**src/rtl/noc_traffic_gen_if.sv**
```systemverilog
// Local-port injection bundle between a traffic generator and its NoC node.
// The master presents a packet; the slave returns the local-port enable.
interface noc_traffic_gen_if #(
    parameter int DEST_W    = 4,
    parameter int SEQ_W     = 8,
    parameter int PAYLOAD_W = 16
) ();
    logic                 o_data_val;
    logic                 i_en;
    logic [DEST_W-1:0]    o_dest;
    logic [DEST_W-1:0]    o_src;
    logic [SEQ_W-1:0]     o_seq;
    logic [PAYLOAD_W-1:0] o_payload;

    modport master (
        output o_data_val,
        output o_dest,
        output o_src,
        output o_seq,
        output o_payload,
        input  i_en
    );

    modport slave (
        input  o_data_val,
        input  o_dest,
        input  o_src,
        input  o_seq,
        input  o_payload,
        output i_en
    );
endinterface

```
**src/rtl/noc_traffic_gen.sv**
```systemverilog
// Per-node synthetic packet injector: LFSR destinations/payloads, sequence
// numbers, programmable inter-packet gap and a fixed packet count per run.
module noc_traffic_gen #(
    parameter int NODES      = 16,
    parameter int NODE_ID    = 0,
    parameter int SEQ_W      = 8,
    parameter int PAYLOAD_W  = 16,
    parameter int INJ_PERIOD = 64,
    parameter int MAX_PKTS   = 256
) (
    input  logic              clk,
    input  logic              reset_n,
    input  logic              i_start,
    noc_traffic_gen_if.master nif,
    output logic [15:0]       o_sent,
    output logic [15:0]       o_stall,
    output logic              o_done
);
    localparam int DEST_W = $clog2(NODES);
    localparam int GAP_W  = (INJ_PERIOD > 1) ? $clog2(INJ_PERIOD + 1) : 1;
    localparam logic [15:0]       SEED   = {8'hA5, 8'(NODE_ID)} | 16'h0001;
    localparam logic [DEST_W-1:0] SELF   = DEST_W'(NODE_ID);
    localparam logic [GAP_W-1:0]  GAP_LD = GAP_W'(INJ_PERIOD);
    localparam logic [15:0]       LAST   = 16'(MAX_PKTS);

    typedef enum logic [1:0] {
        IDLE,
        WAIT,
        SEND,
        DONE
    } state_t;

    state_t             state, state_nxt;
    logic [GAP_W-1:0]   gap, gap_nxt;
    logic [15:0]        lfsr, lfsr_nxt;
    logic [DEST_W-1:0]  dest;
    logic [SEQ_W-1:0]   seq;
    logic [15:0]        sent;
    logic [15:0]        stall;
    logic               val;
    logic               done;
    logic               clr;
    logic               xfer;

    function automatic logic [15:0] lfsr_step(input logic [15:0] l);
        return {l[14:0], l[15] ^ l[13] ^ l[12] ^ l[10]};
    endfunction

    // Bumping a self-hit to the next node keeps the map total and cheap.
    function automatic logic [DEST_W-1:0] pick_dest(input logic [15:0] l);
        logic [DEST_W-1:0] c;
        c = l[15 -: DEST_W];
        return (c == SELF) ? c + 1'b1 : c;
    endfunction

    assign lfsr_nxt = lfsr_step(lfsr);

    always_comb begin
        state_nxt = state;
        gap_nxt   = gap;
        clr       = 1'b0;
        xfer      = 1'b0;
        unique case (state)
            IDLE, DONE: begin
                if (i_start) begin
                    clr       = 1'b1;
                    gap_nxt   = GAP_LD;
                    state_nxt = (INJ_PERIOD == 0) ? SEND : WAIT;
                end
            end
            WAIT: begin
                if (gap <= GAP_W'(1)) begin
                    state_nxt = SEND;
                end else begin
                    gap_nxt = gap - 1'b1;
                end
            end
            SEND: begin
                if (nif.i_en) begin
                    xfer    = 1'b1;
                    gap_nxt = GAP_LD;
                    if (sent + 16'd1 == LAST) begin
                        state_nxt = DONE;
                    end else begin
                        state_nxt = (INJ_PERIOD == 0) ? SEND : WAIT;
                    end
                end
            end
            default: state_nxt = IDLE;
        endcase
    end

    always_ff @(posedge clk or negedge reset_n) begin
        if (!reset_n) begin
            state <= IDLE;
            gap   <= '0;
            lfsr  <= SEED;
            dest  <= pick_dest(SEED);
            seq   <= '0;
            sent  <= '0;
            stall <= '0;
            val   <= 1'b0;
            done  <= 1'b0;
        end else begin
            state <= state_nxt;
            gap   <= gap_nxt;
            val   <= (state_nxt == SEND);
            done  <= (state_nxt == DONE);
            if (clr) begin
                seq   <= '0;
                sent  <= '0;
                stall <= '0;
            end else if (xfer) begin
                seq  <= seq + 1'b1;
                sent <= sent + 16'd1;
                lfsr <= lfsr_nxt;
                dest <= pick_dest(lfsr_nxt);
            end
            if (state == SEND && !nif.i_en && stall != 16'hFFFF) begin
                stall <= stall + 16'd1;
            end
        end
    end

    assign nif.o_data_val = val;
    assign nif.o_dest     = dest;
    assign nif.o_src      = SELF;
    assign nif.o_seq      = seq;
    assign nif.o_payload  = lfsr[PAYLOAD_W-1:0];
    assign o_sent         = sent;
    assign o_stall        = stall;
    assign o_done         = done;
endmodule

```
**src/flat_wrapper.sv**
```systemverilog
// flat-port wrapper written by rule: the top's interface ports become plain ports
module noc_traffic_gen_flat 
#(
    parameter int NODES      = 16,
    parameter int NODE_ID    = 0,
    parameter int SEQ_W      = 8,
    parameter int PAYLOAD_W  = 16,
    parameter int INJ_PERIOD = 64,
    parameter int MAX_PKTS   = 256
)
  (clk, reset_n, i_start, o_sent, o_stall, o_done, nif_o_data_val, nif_o_dest, nif_o_src, nif_o_seq, nif_o_payload, nif_i_en);
  noc_traffic_gen_if #(.DEST_W(4), .SEQ_W(SEQ_W), .PAYLOAD_W(PAYLOAD_W)) nif_i ();
  input  logic clk;
  input  logic reset_n;
  input  logic i_start;
  output logic [15:0] o_sent;
  output logic [15:0] o_stall;
  output logic o_done;
  output wire logic [$bits(nif_i.o_data_val)-1:0] nif_o_data_val;
  output wire logic [$bits(nif_i.o_dest)-1:0] nif_o_dest;
  output wire logic [$bits(nif_i.o_src)-1:0] nif_o_src;
  output wire logic [$bits(nif_i.o_seq)-1:0] nif_o_seq;
  output wire logic [$bits(nif_i.o_payload)-1:0] nif_o_payload;
  input wire logic [$bits(nif_i.i_en)-1:0] nif_i_en;
  assign nif_o_data_val = nif_i.o_data_val;
  assign nif_o_dest = nif_i.o_dest;
  assign nif_o_src = nif_i.o_src;
  assign nif_o_seq = nif_i.o_seq;
  assign nif_o_payload = nif_i.o_payload;
  assign nif_i.i_en = nif_i_en;
  noc_traffic_gen #(.NODES(NODES), .NODE_ID(NODE_ID), .SEQ_W(SEQ_W), .PAYLOAD_W(PAYLOAD_W), .INJ_PERIOD(INJ_PERIOD), .MAX_PKTS(MAX_PKTS)) u_core (.clk(clk), .reset_n(reset_n), .i_start(i_start), .nif(nif_i), .o_sent(o_sent), .o_stall(o_stall), .o_done(o_done));
endmodule
```
**config.mk**
```make
export PLATFORM = ihp-sg13g2
export DESIGN_NAME = noc_traffic_gen_flat
export DESIGN_NICKNAME = d
export VERILOG_FILES = /design/src/rtl/noc_traffic_gen_if.sv /design/src/rtl/noc_traffic_gen.sv /design/src/flat_wrapper.sv
export SDC_FILE = /design/constraint.sdc
export NUM_CORES = 1
export LEC_CHECK = 0
export BUFFER_PORTS_ARGS = -buffer_cell sg13g2_buf_2
export CAP_MARGIN = 40
export CORE_AREA = 18 18 144 147
export CTS_CLUSTER_SIZE = 6
export DETAILED_ROUTE_END_ITERATION = 16
export DIE_AREA = 0 0 162 165
export PLACE_DENSITY = 0.63
export SLEW_MARGIN = 20
export SYNTH_ARGS = -nofsm -noshare
export SYNTH_HDL_FRONTEND = slang
export SYNTH_SLANG_ARGS = --single-unit
```
**constraint.sdc**
```tcl
create_clock -name clk -period 1.04 [get_ports clk]
set_input_delay 0.104 -clock clk [delete_from_list [all_inputs] [get_ports clk]]
set_output_delay 0.104 -clock clk [all_outputs]
set_load 0.02 [all_outputs]
```
==> impl_results.md, run 1 <==
* XOR/XNOR share of the synthesized area at 6.81%
* P per Cell Area at 1040 nW/um^2
* 1st-pass router iterations at 4
* CP max stage cell: nor4_2
* Core region area at 15,700 um^2
* Final core occ at 54.4%
* Io pins at 70
* Die height at 165 um
* Tightest Pin Transition at 0.240 ns
* CP Data Arrival Time at 1.39 ns
* Crit path capture type: flop
* Setup Skew at 0.00386 ns
* Final ANT Viol Nets at 0
* # diodes at 0
* Post-synthesis mux area share at 2.94%
* Worst Hold Class: primary input to flop
* GR Overflow Total at 0
* Clock transition at path regs at 0.03 ns
* Status: finished, violations left
* GRT Util Overall at 6.54%
* Critical path type: flop to flop
* DR DRC count at 0
* Syn Std Cell Area at 6180 um^2
* Synth Instances at 359
* RSZ-0062 raised after global routing: true
* Hold Violations, Final at 0
* Hold Slack at 0.107 ns
* DR iter-0 viols at 138
* Fin crit share at 113%
* Initial core utilization at 39.4%
* Mean post-synth cell area at 17.2 um^2
* Largest family of logic cells by synthesized area: simple AND/OR/NAND/NOR gates
* DP HPWL at 9.46 mm
* Placed Cells at 496
* Via Count at 3,064
* CP max FO at 5
* Final Non-Filler Cells at 556
* Num rows at 33
* Compound-Gate Fraction of Synth Area at 9.80%
* Yosys warns at 1
* Crit path time final at 1.18 ns
* Area growth syn-to-layout at 38.1%
* Sequential cell area fraction in the yosys report at 53.9%
* Final setup violating endpoints at 27
* Routed length per instance at 23.1 um
* First-pass GRT wire length at 19.8 mm
* Longest Clk Path Bufs at 2
* Final Cell Area at 8530 um^2
* H-tree level count at 4
* Crit-path cells: nand4_1, nor4_2, nand2b_2, mux2_1, a21o_1
* Post-synthesis simple-gate area fraction at 20.1%
* Num CTS Buffers at 17
* Max Slew Vio Count at 0
* Total clock sinks at 68
* Failing checks: fanout limit, setup timing
* Vias per cell at 5.51
* Commonest non-fill, non-tap cell in the layout: buf_2
* Root buf cell: buf_4
* Routability-driven placement congestion ratio at 0.502
* Share of layout cells above drive strength 1 at 33.3%
* Relative slew margins at 90.4%
* Critical path data required time at 1.25 ns
* Dpl cell area at 7440 um^2
* TAP cells at 0
* Final worst slack at -0.140 ns
* Die area at 26,700 um^2
* Clock Latency Late Sink at 0.33 ns
* Most frequent cells in the layout: buf_2 (90), buf_1 (89), dfrbpq_1 (43)
* Flop and latch count out of synthesis at 68
* Routed Wire Length at 12.9 mm
* Pin count of the biggest net entering global routing at 17
* TritonCTS clock tree: built
* F_max at 0.847 GHz
* PortBufs at 65
* Crit path largest cell delay at 0.20 ns
* Layout fillers at 902
* Max-fanout violation count at 1
* Peak supply drop at 26,900 uV
* Setup TNS at -1.98 ns
* Yosys cell types at 31
* Max_cap viols at 0
* Leakage power at 499 nW
* Final nets at 547
* Initial antenna violation count at 0
* Worst setup SP type: flop
* Number of global-route vias before repair at 3,121
* Die Wd at 162 um
## layout make-up
| type | instances | area, um^2 | area share [%] |
|---|---|---|---|
| sequential | 68 | 3380 | 39.6 |
| multi-input combinational | 239 | 2630 | 30.8 |
| timing repair buffer | 198 | 1940 | 22.7 |
| clock buffer | 20 | 414 | 4.85 |
| inverter | 15 | 81.6 | 0.957 |
| clock inverter | 12 | 65.3 | 0.766 |
| tie | 4 | 29.0 | 0.340 |
## kinds of logic (layout without fill, tap and decap cells)
family                    Yosys count  count (layout)
AOI/OAI and AO/OA                  62              62
xor gates and xnor gates           29              29
buffers and inverters              51             245
DFF                                68              68
muxes                              10              10
other                               1               4
and+or+nand+nor                   138             138
## per-layer routing
metal | vias up | GRT usage [%] | wire [um]
Metal3 | 46 | 9.11 | 4840
Metal4 | 2 | 0.0694 | 213
Metal5 | - | 0 | 12
Metal2 | 1363 | 18.2 | 7800
Metal1 | 1653 | - | -
## synthesized netlist by cell type (all sizes together)
master	instances	area [um^2]
dfrbpq	68	3330
o21ai	38	345
buf	36	308
nor2	34	250
nand2	25	181
nand3	19	172
xnor2	16	232
inv	15	81.6
xor2	13	189
nor3	12	109
nor4	11	131
mux2	10	181
nand4	10	109
a21o	9	114
a21oi	9	81.6
nand2b	7	63.5
a22oi	6	65.1
or2	6	54.4
or3	4	50.8
and2	3	27.2
and4	2	29.0
nor2b	2	25.4
and3	1	12.7
nand3b	1	12.7
or4	1	14.5
tielo	1	7.26
## sequential cells by signal, summed over array words and instances (netlist names)
register               cells
u_core.o_sent             16
u_core.gap                 7
u_core.nif.o_dest          4
u_core.nif.o_seq           8
u_core.o_stall            16
u_core.nif.o_payload      13
u_core.o_done              1
u_core.state               2
u_core.nif.o_data_val      1
## per-stage QoR
step	power, mW	setup WS [ns]
after floorplan	5.82	-0.0906
after global placement	6.55	-0.0702
after detailed placement	6.61	-0.126
after CTS	8.74	-0.0901
after global routing	9.33	-0.219
final	8.89	-0.140
## power breakdown
part           internal [mW]  total [mW]  switching, mW
Sequential              4.33        4.59          0.257
Combinational           1.08        2.31           1.23
Clock                   1.23        1.99          0.768
## timing repair
item / in CTS / in global routing
setup endpoints to repair: 59 / 52
gates resized for setup: 22 / 47
setup buffers: 11 / 23
hold buffers: 1 / 0
pin swaps: 16 / 31
hold endpoints to repair: 1 / 0
## path summary, 6_finish.rpt
path / end / slack, ns / from / cells after the start
worst max-delay path: u_core.o_stall[6] / -0.14 / u_core.o_stall[0] / 5
worst min-delay path: u_core.state[0] / 0.11 / i_start / 4
worst max register to register: u_core.o_stall[6] / -0.14 / u_core.o_stall[0] / 5
worst min register to register: u_core.nif.o_payload[10] / 0.29 / u_core.nif.o_payload[9] / 1
max in group asynchronous: u_core.o_stall[13] / 0.30 / reset_n / 4
min in group asynchronous: u_core.nif.o_seq[2] / 0.34 / reset_n / 2
## critical path: cells and delay by family, from the launching register on
kind,cells,cell delay (ns)
and+or+nand+nor,3,0.58
muxes,1,0.18
AOI/OAI and AO/OA,1,0.12
DFF,1,0.18
No activity file was read; power rests on OpenSTA's default activity.
==> run 2: changes to the inputs <==
--- a/config.mk
+++ b/config.mk
@@ -7,11 +7,11 @@
 export LEC_CHECK = 0
 export BUFFER_PORTS_ARGS = -buffer_cell sg13g2_buf_2
 export CAP_MARGIN = 40
-export CORE_AREA = 18 18 144 147
+export CORE_AREA = 18 18 137 140
 export CTS_CLUSTER_SIZE = 6
 export DETAILED_ROUTE_END_ITERATION = 16
-export DIE_AREA = 0 0 162 165
-export PLACE_DENSITY = 0.63
+export DIE_AREA = 0 0 155 158
+export PLACE_DENSITY = 0.7
 export SLEW_MARGIN = 20
 export SYNTH_ARGS = -nofsm -noshare
 export SYNTH_HDL_FRONTEND = slang
==> run 2 against run 1 <==
The flow still finishes with violations (fanout limit, setup timing). Combinational power fell by 7%. Critical endpoint is now u_core.o_stall[5]. Clock skew is 0.0037 ns higher. First-iteration DRC count rose by 1.4%. Count of clock-buffer cells in the layout did not move. Design area shrank 0.87%. Register-to-register slack better by 0.05 ns. Via count about the same. Core utilization rose by 4.6 points. Clock power is essentially flat.
==> impl_results.md, run 2 (synthesis gave the netlist of run 1 again) <==
* # diodes at 0 (unchanged)
* Final Cell Area at 8460 um^2 (-0.87%)
* Crit path time final at 1.13 ns (-0.0482 ns)
* Share of layout cells above drive strength 1 at 32.0% (-1.3 points)
* 1st-pass router iterations at 4 (unchanged)
* Die height at 158 um (-4.2%)
* Total clock sinks at 68 (unchanged)
* Peak supply drop at 25,600 uV (-4.7%)
* Crit path capture type: flop
* Via Count at 3,067 (+0.098%)
* Longest Clk Path Bufs at 2 (unchanged)
* DP HPWL at 9.24 mm (-2.4%)
* Io pins at 70 (unchanged)
* Num rows at 32 (-3.0%)
* Final nets at 547 (unchanged)
* CP Data Arrival Time at 1.35 ns (-0.04 ns)
* GR Overflow Total at 0 (unchanged)
* Relative slew margins at 91.0% (+0.57 points)
* Final core occ at 59.0% (+4.6 points)
* Status: finished, violations left
* Dpl cell area at 7440 um^2 (about the same)
* Routed Wire Length at 12.6 mm (-2.5%)
* RSZ-0062 raised after global routing: true
* Final ANT Viol Nets at 0 (unchanged)
* Initial antenna violation count at 0 (unchanged)
* Max-fanout violation count at 1 (unchanged)
* F_max at 0.883 GHz (+4.3%)
* Number of global-route vias before repair at 3,122 (+0.032%)
* TAP cells at 0 (unchanged)
* PortBufs at 65 (unchanged)
* DR DRC count at 0 (unchanged)
* Num CTS Buffers at 17 (unchanged)
* Critical path type: flop to flop
* Worst Hold Class: primary input to asynchronous set/reset pin
* Leakage power at 426 nW (-15%)
* Commonest non-fill, non-tap cell in the layout: buf_2
* GRT Util Overall at 7.03% (+0.49 points)
* Core region area at 14,300 um^2 (-8.6%)
* P per Cell Area at 1030 nW/um^2 (-1.2%)
* Die area at 24,500 um^2 (-8.4%)
* H-tree level count at 4 (unchanged)
* Pin count of the biggest net entering global routing at 17 (unchanged)
* Routability-driven placement congestion ratio at 0.497 (-1.1%)
* CP max FO at 7 (+2)
* Fin crit share at 109% (-4.6 points)
* Clock transition at path regs at 0.03 ns (about the same)
* Setup Skew at 0.00754 ns (+0.00368 ns)
* First-pass GRT wire length at 19.5 mm (-1.3%)
* Clock Latency Late Sink at 0.33 ns (about the same)
* Final setup violating endpoints at 25 (-7.4%)
* Tot Pwr at 8.71 mW (-2.1%)
* Max_cap viols at 0 (unchanged)
* Failing checks: fanout limit, setup timing
* Final worst slack at -0.0919 ns (+0.0482 ns)
* Initial core utilization at 43.1% (+3.7 points)
* Hold Buf Count CTS at 0 (-1)
* Area growth syn-to-layout at 36.8%
* DR iter-0 viols at 140 (+1.4%)
* Routed length per instance at 22.6 um (-2.5%)
* Critical path data required time at 1.25 ns (about the same)
* Hold Violations, Final at 0 (unchanged)
* Hold Slack at 0.0293 ns (-0.0775 ns)
* Max Slew Vio Count at 0 (unchanged)
* Layout fillers at 779 (-14%)
* Worst setup SP type: flop
* Setup TNS at -1.31 ns (+0.669 ns)
* Most frequent cells in the layout: buf_2 (90), buf_1 (89), dfrbpq_1 (44)
* TritonCTS clock tree: built
* Tightest Pin Transition at 0.225 ns (-0.0143 ns)
* Vias per cell at 5.52 (about the same)
* Die Wd at 155 um (-4.3%)
* Root buf cell: buf_4
==> run 2: per-layer routing <==
metal / track usage, % / wire, um / vias up
Metal1: - / - / 1650
Metal2: 19.2 / 7260 / 1341
Metal3: 10.0 / 4820 / 72
Metal4: 0.0964 / 430 / 4
Metal5: 0 / 35 / -
==> run 2: per-stage QoR <==
| stage | setup slack (ns) | instances |
|---|---|---|
| 2_1_floorplan | -0.0906 | 362 |
| 3_3_place_gp | -0.0684 | 493 |
| 3_5_place_dp | -0.0949 | 493 |
| 4_1_cts | -0.101 | 538 |
| 5_1_grt | -0.165 | 556 |
| 6_report | -0.0919 | 556 |
==> run 2: worst paths after layout <==
check / cells past startpoint / start / slack [ns] / endpoint
min reg2reg: 2 / u_core.nif.o_dest[0] / 0.29 / u_core.nif.o_dest[0]
min in group clk: 4 / i_start / 0.13 / u_core.state[0]
max in group asynchronous: 3 / reset_n / 0.70 / u_core.nif.o_payload[7]
max reg2reg: 7 / u_core.o_stall[2] / -0.09 / u_core.o_stall[5]
min: 1 / reset_n / 0.03 / u_core.o_sent[0]
max: 7 / u_core.o_stall[2] / -0.09 / u_core.o_stall[5]
==> run 2: worst max-delay path: stages (launching register included) <==
cell	delay, ns
dfrbpq_2	0.19
nand4_1	0.17
nor4_2	0.19
buf_1	0.10
o21ai_1	0.09
buf_8	0.11
o21ai_1	0.05
a21o_1	0.12
==> run 2: timing repair <==
item	4_1_cts	5_1_grt
setup buffers	13	20
gates resized for setup	10	45
pin swaps	4	31
setup endpoints to repair	36	55
==> run 2: area by class of cell <==
type | instances | area [um^2] | area share [%]
flip-flops and latches | 68 | 3370 | 39.9
multi-input cells | 239 | 2590 | 30.6
repair buffers | 198 | 1910 | 22.5
clock buffers | 20 | 414 | 4.89
inverters | 15 | 81.6 | 0.965
clock inverters | 12 | 65.3 | 0.772
tie cells | 4 | 29.0 | 0.343
==> run 2: power by group <==
group / switching (mW) / internal (mW)
combinational: 1.16 / 0.984
clock: 0.751 / 1.22
sequential: 0.262 / 4.32
==> run 3: changes to the inputs <==
--- a/config.mk
+++ b/config.mk
@@ -11,7 +11,7 @@
 export CTS_CLUSTER_SIZE = 6
 export DETAILED_ROUTE_END_ITERATION = 16
 export DIE_AREA = 0 0 155 158
-export PLACE_DENSITY = 0.7
+export PLACE_DENSITY = 0.67
 export SLEW_MARGIN = 20
 export SYNTH_ARGS = -nofsm -noshare
 export SYNTH_HDL_FRONTEND = slang
==> constraint.sdc (replaced) <==
create_clock -name clk -period 1.4 [get_ports clk]
set_input_delay 0.14 -clock clk [delete_from_list [all_inputs] [get_ports clk]]
set_output_delay 0.14 -clock clk [all_outputs]
set_load 0.02 [all_outputs]
==> run 3 against run 2 <==
The run ends with fanout limit unresolved. Register-to-register slack better by 0.20 ns. Clock skew decreased by 0.0039 ns. Clock power down 27%. Final cell count is 16% lower. Critical endpoint is now u_core.o_stall[1].
==> impl_results.md, run 3 (synthesis gave the netlist of run 1 again) <==
* Status: finished, violations left
* Failing checks: fanout limit
* Number of global-route vias before repair at 2,895 (-7.3%)
* Layout fillers at 836 (+7.3%)
* Final Cell Area at 7340 um^2 (-13%)
* Initial antenna violation count at 0 (unchanged)
* Io pins at 70 (unchanged)
* CP bufs+invs at 1 (-1)
* DR DRC count at 0 (unchanged)
* Final ANT Viol Nets at 0 (unchanged)
* TritonCTS clock tree: built
* Leakage power at 475 nW (+12%)
* Placed Cells at 438 (-11%)
* Die Wd at 155 um (unchanged)
* Clock transition at path regs at 0.03 ns (about the same)
* Setup Skew at 0.00368 ns (-0.00385 ns)
* Num rows at 32 (unchanged)
* Worst Hold Class: primary input to asynchronous set/reset pin
* 1st-pass router iterations at 4 (unchanged)
* First-pass GRT wire length at 18.3 mm (-6.2%)
* Via Count at 2,780 (-9.4%)
* Final Non-Filler Cells at 468 (-16%)
* Most frequent cells in the layout: buf_2 (71), dfrbpq_1 (68), buf_1 (41)
* Metal4 wire length at 128 um (-70%)
* Critical path data required time at 1.61 ns (+0.36 ns)
* Relative slew margins at 89.2% (-1.8 points)
* Num CTS Buffers at 17 (unchanged)
* Final setup violating endpoints at 0 (-100%)
* DR iter-0 viols at 162 (+16%)
* GRT Util Overall at 6.59% (-0.44 points)
* CP max stage cell: nand4_1
* Tot Pwr at 6.15 mW (-29%)
* Die height at 158 um (unchanged)
* Hold Violations, Final at 0 (unchanged)
* Switching share of power at 24.9% (-0.076 points)
* Final nets at 462 (-16%)
* Vias per cell at 5.94 (+7.7%)
* Share of power burned in the clock network at 23.3% (+0.6 points)
* Die area at 24,500 um^2 (unchanged)
* Dpl cell area at 6850 um^2 (-7.9%)
* # diodes at 0 (unchanged)
* P_sw at 1.53 mW (-30%)
* Longest Clk Path Bufs at 2 (unchanged)
* Family with the most delay on the worst path: simple AND/OR/NAND/NOR gates
* Share of layout cells above drive strength 1 at 20.5% (-12 points)
* Hold Buf Count CTS at 0 (unchanged)
* P per Cell Area at 838 nW/um^2 (-19%)
* PortBufs at 65 (unchanged)
* Area growth syn-to-layout at 18.7%
* Clock Latency Late Sink at 0.33 ns (about the same)
* CP max FO at 6 (-1)
* WL Metal2 at 6.18 mm (-15%)
* H-tree level count at 4 (unchanged)
* Routed Wire Length at 11.4 mm (-9.2%)
* Critical path type: flop to flop
* Root buf cell: buf_4
* Tightest Pin Transition at 0.271 ns (+0.0460 ns)
* Max-fanout violation count at 1 (unchanged)
* F_max at 0.776 GHz (-12%)
* Crit-path cells: nand4_1, nor4_2, nand2b_1, buf_1, o21ai_1, a21o_1
* TAP cells at 0 (unchanged)
* Max_cap viols at 0 (unchanged)
* Fin crit share at 92.1% (-17 points)
* Initial core utilization at 43.1% (unchanged)
* Commonest non-fill, non-tap cell in the layout: buf_2
* Max Slew Vio Count at 0 (unchanged)
* Pin count of the biggest net entering global routing at 17 (unchanged)
* Crit path time final at 1.29 ns (+0.157 ns)
* Sequential power share at 55.8% (+3.1 points)
* Total clock sinks at 68 (unchanged)
* Worst setup SP type: flop
* Internal power component at 4.62 mW (-29%)
* Core region area at 14,300 um^2 (unchanged)
* Reg area at 3330 um^2 (-1.3%)
* CP Data Arrival Time at 1.50 ns (+0.15 ns)
* Multi-input combinational cell area at 2470 um^2 (-4.4%)
* Crit path largest cell delay at 0.22 ns (+0.03 ns)
* Crit path capture type: flop
* WL Metal3 at 5.09 mm (+5.5%)
* DP HPWL at 8.57 mm (-7.2%)
* GR Overflow Total at 0 (unchanged)
* Comb pwr share at 20.9% (-3.8 points)
* Peak supply drop at 10,500 uV (-59%)
* Setup TNS at 0 ns (+1.31 ns)
* Routed length per instance at 24.3 um (+7.8%)
* Routability-driven placement congestion ratio at 0.495 (-0.46%)
run 3: changes by cell type in the layout (fill, tap and decap cells not counted), moves of 5 or more:
| cell | delta |
|---|---|
| nor4_1 | +5 |
| dfrbpq_2 | -24 |
| nor4_2 | -5 |
| buf_8 | -15 |
| buf_2 | -19 |
| buf_4 | -6 |
| buf_1 | -48 |
| dfrbpq_1 | +24 |
run 3: metal layers:
layer	up-vias	track usage [%]	part of all wire, %
Metal3	42	10.3	45
Metal4	0	0	1.1
Metal5	-	0	0
Metal2	1266	16.9	54
Metal1	1472	-	-
run 3: through the flow:
| stage | setup slack (ns) | hold WS, ns | util [%] |
|---|---|---|---|
| after floorplan | 0.183 | 0.237 | - |
| after global placement | 0.123 | 0.284 | 47.8 |
| after detailed placement | 0.0864 | 0.286 | 47.8 |
| after CTS | 0.0702 | 0.0474 | 50.9 |
| after global routing | -0.0153 | 0.0340 | 51.2 |
| final | 0.111 | 0.0545 | 51.2 |
run 3: final cells by class:
class | count | area share (%)
tie cells | 4 | 0.396
repair buffers | 113 | 13.2
clock inverters | 12 | 0.890
inverters | 15 | 1.11
clock buffers | 17 | 5.34
multi-input cells | 239 | 33.7
flip-flops and latches | 68 | 45.4
run 3: final timing paths:
| path | startpoint | end | slack (ns) | depth (start not counted) |
|---|---|---|---|---|
| worst max-delay path | u_core.o_stall[2] | u_core.o_stall[1] | 0.11 | 6 |
| worst min-delay path | reset_n | u_core.o_sent[5] | 0.05 | 1 |
| worst max register to register | u_core.o_stall[2] | u_core.o_stall[1] | 0.11 | 6 |
| worst min register to register | u_core.nif.o_payload[7] | u_core.nif.o_payload[8] | 0.29 | 1 |
| max in group asynchronous | reset_n | u_core.o_stall[9] | 0.88 | 3 |
| min in group clk | i_start | u_core.o_sent[8] | 0.15 | 3 |
run 3: repair_timing:
| item | CTS | global route |
|---|---|---|
| gates resized for setup | 0 | 3 |
| setup buffers | 0 | 1 |
| endpoints found under the setup margin | 0 | 7 |
run 3: power groups by stage:
stage               combinational, mW  sequential [mW]  clock [mW]
detailed placement               1.29             3.46           0
CTS                              1.30             3.43        1.47
global route                     1.43             3.47        1.56
floorplan                       0.829             3.48           0
finish                           1.28             3.43        1.44
global placement                 1.27             3.45           0
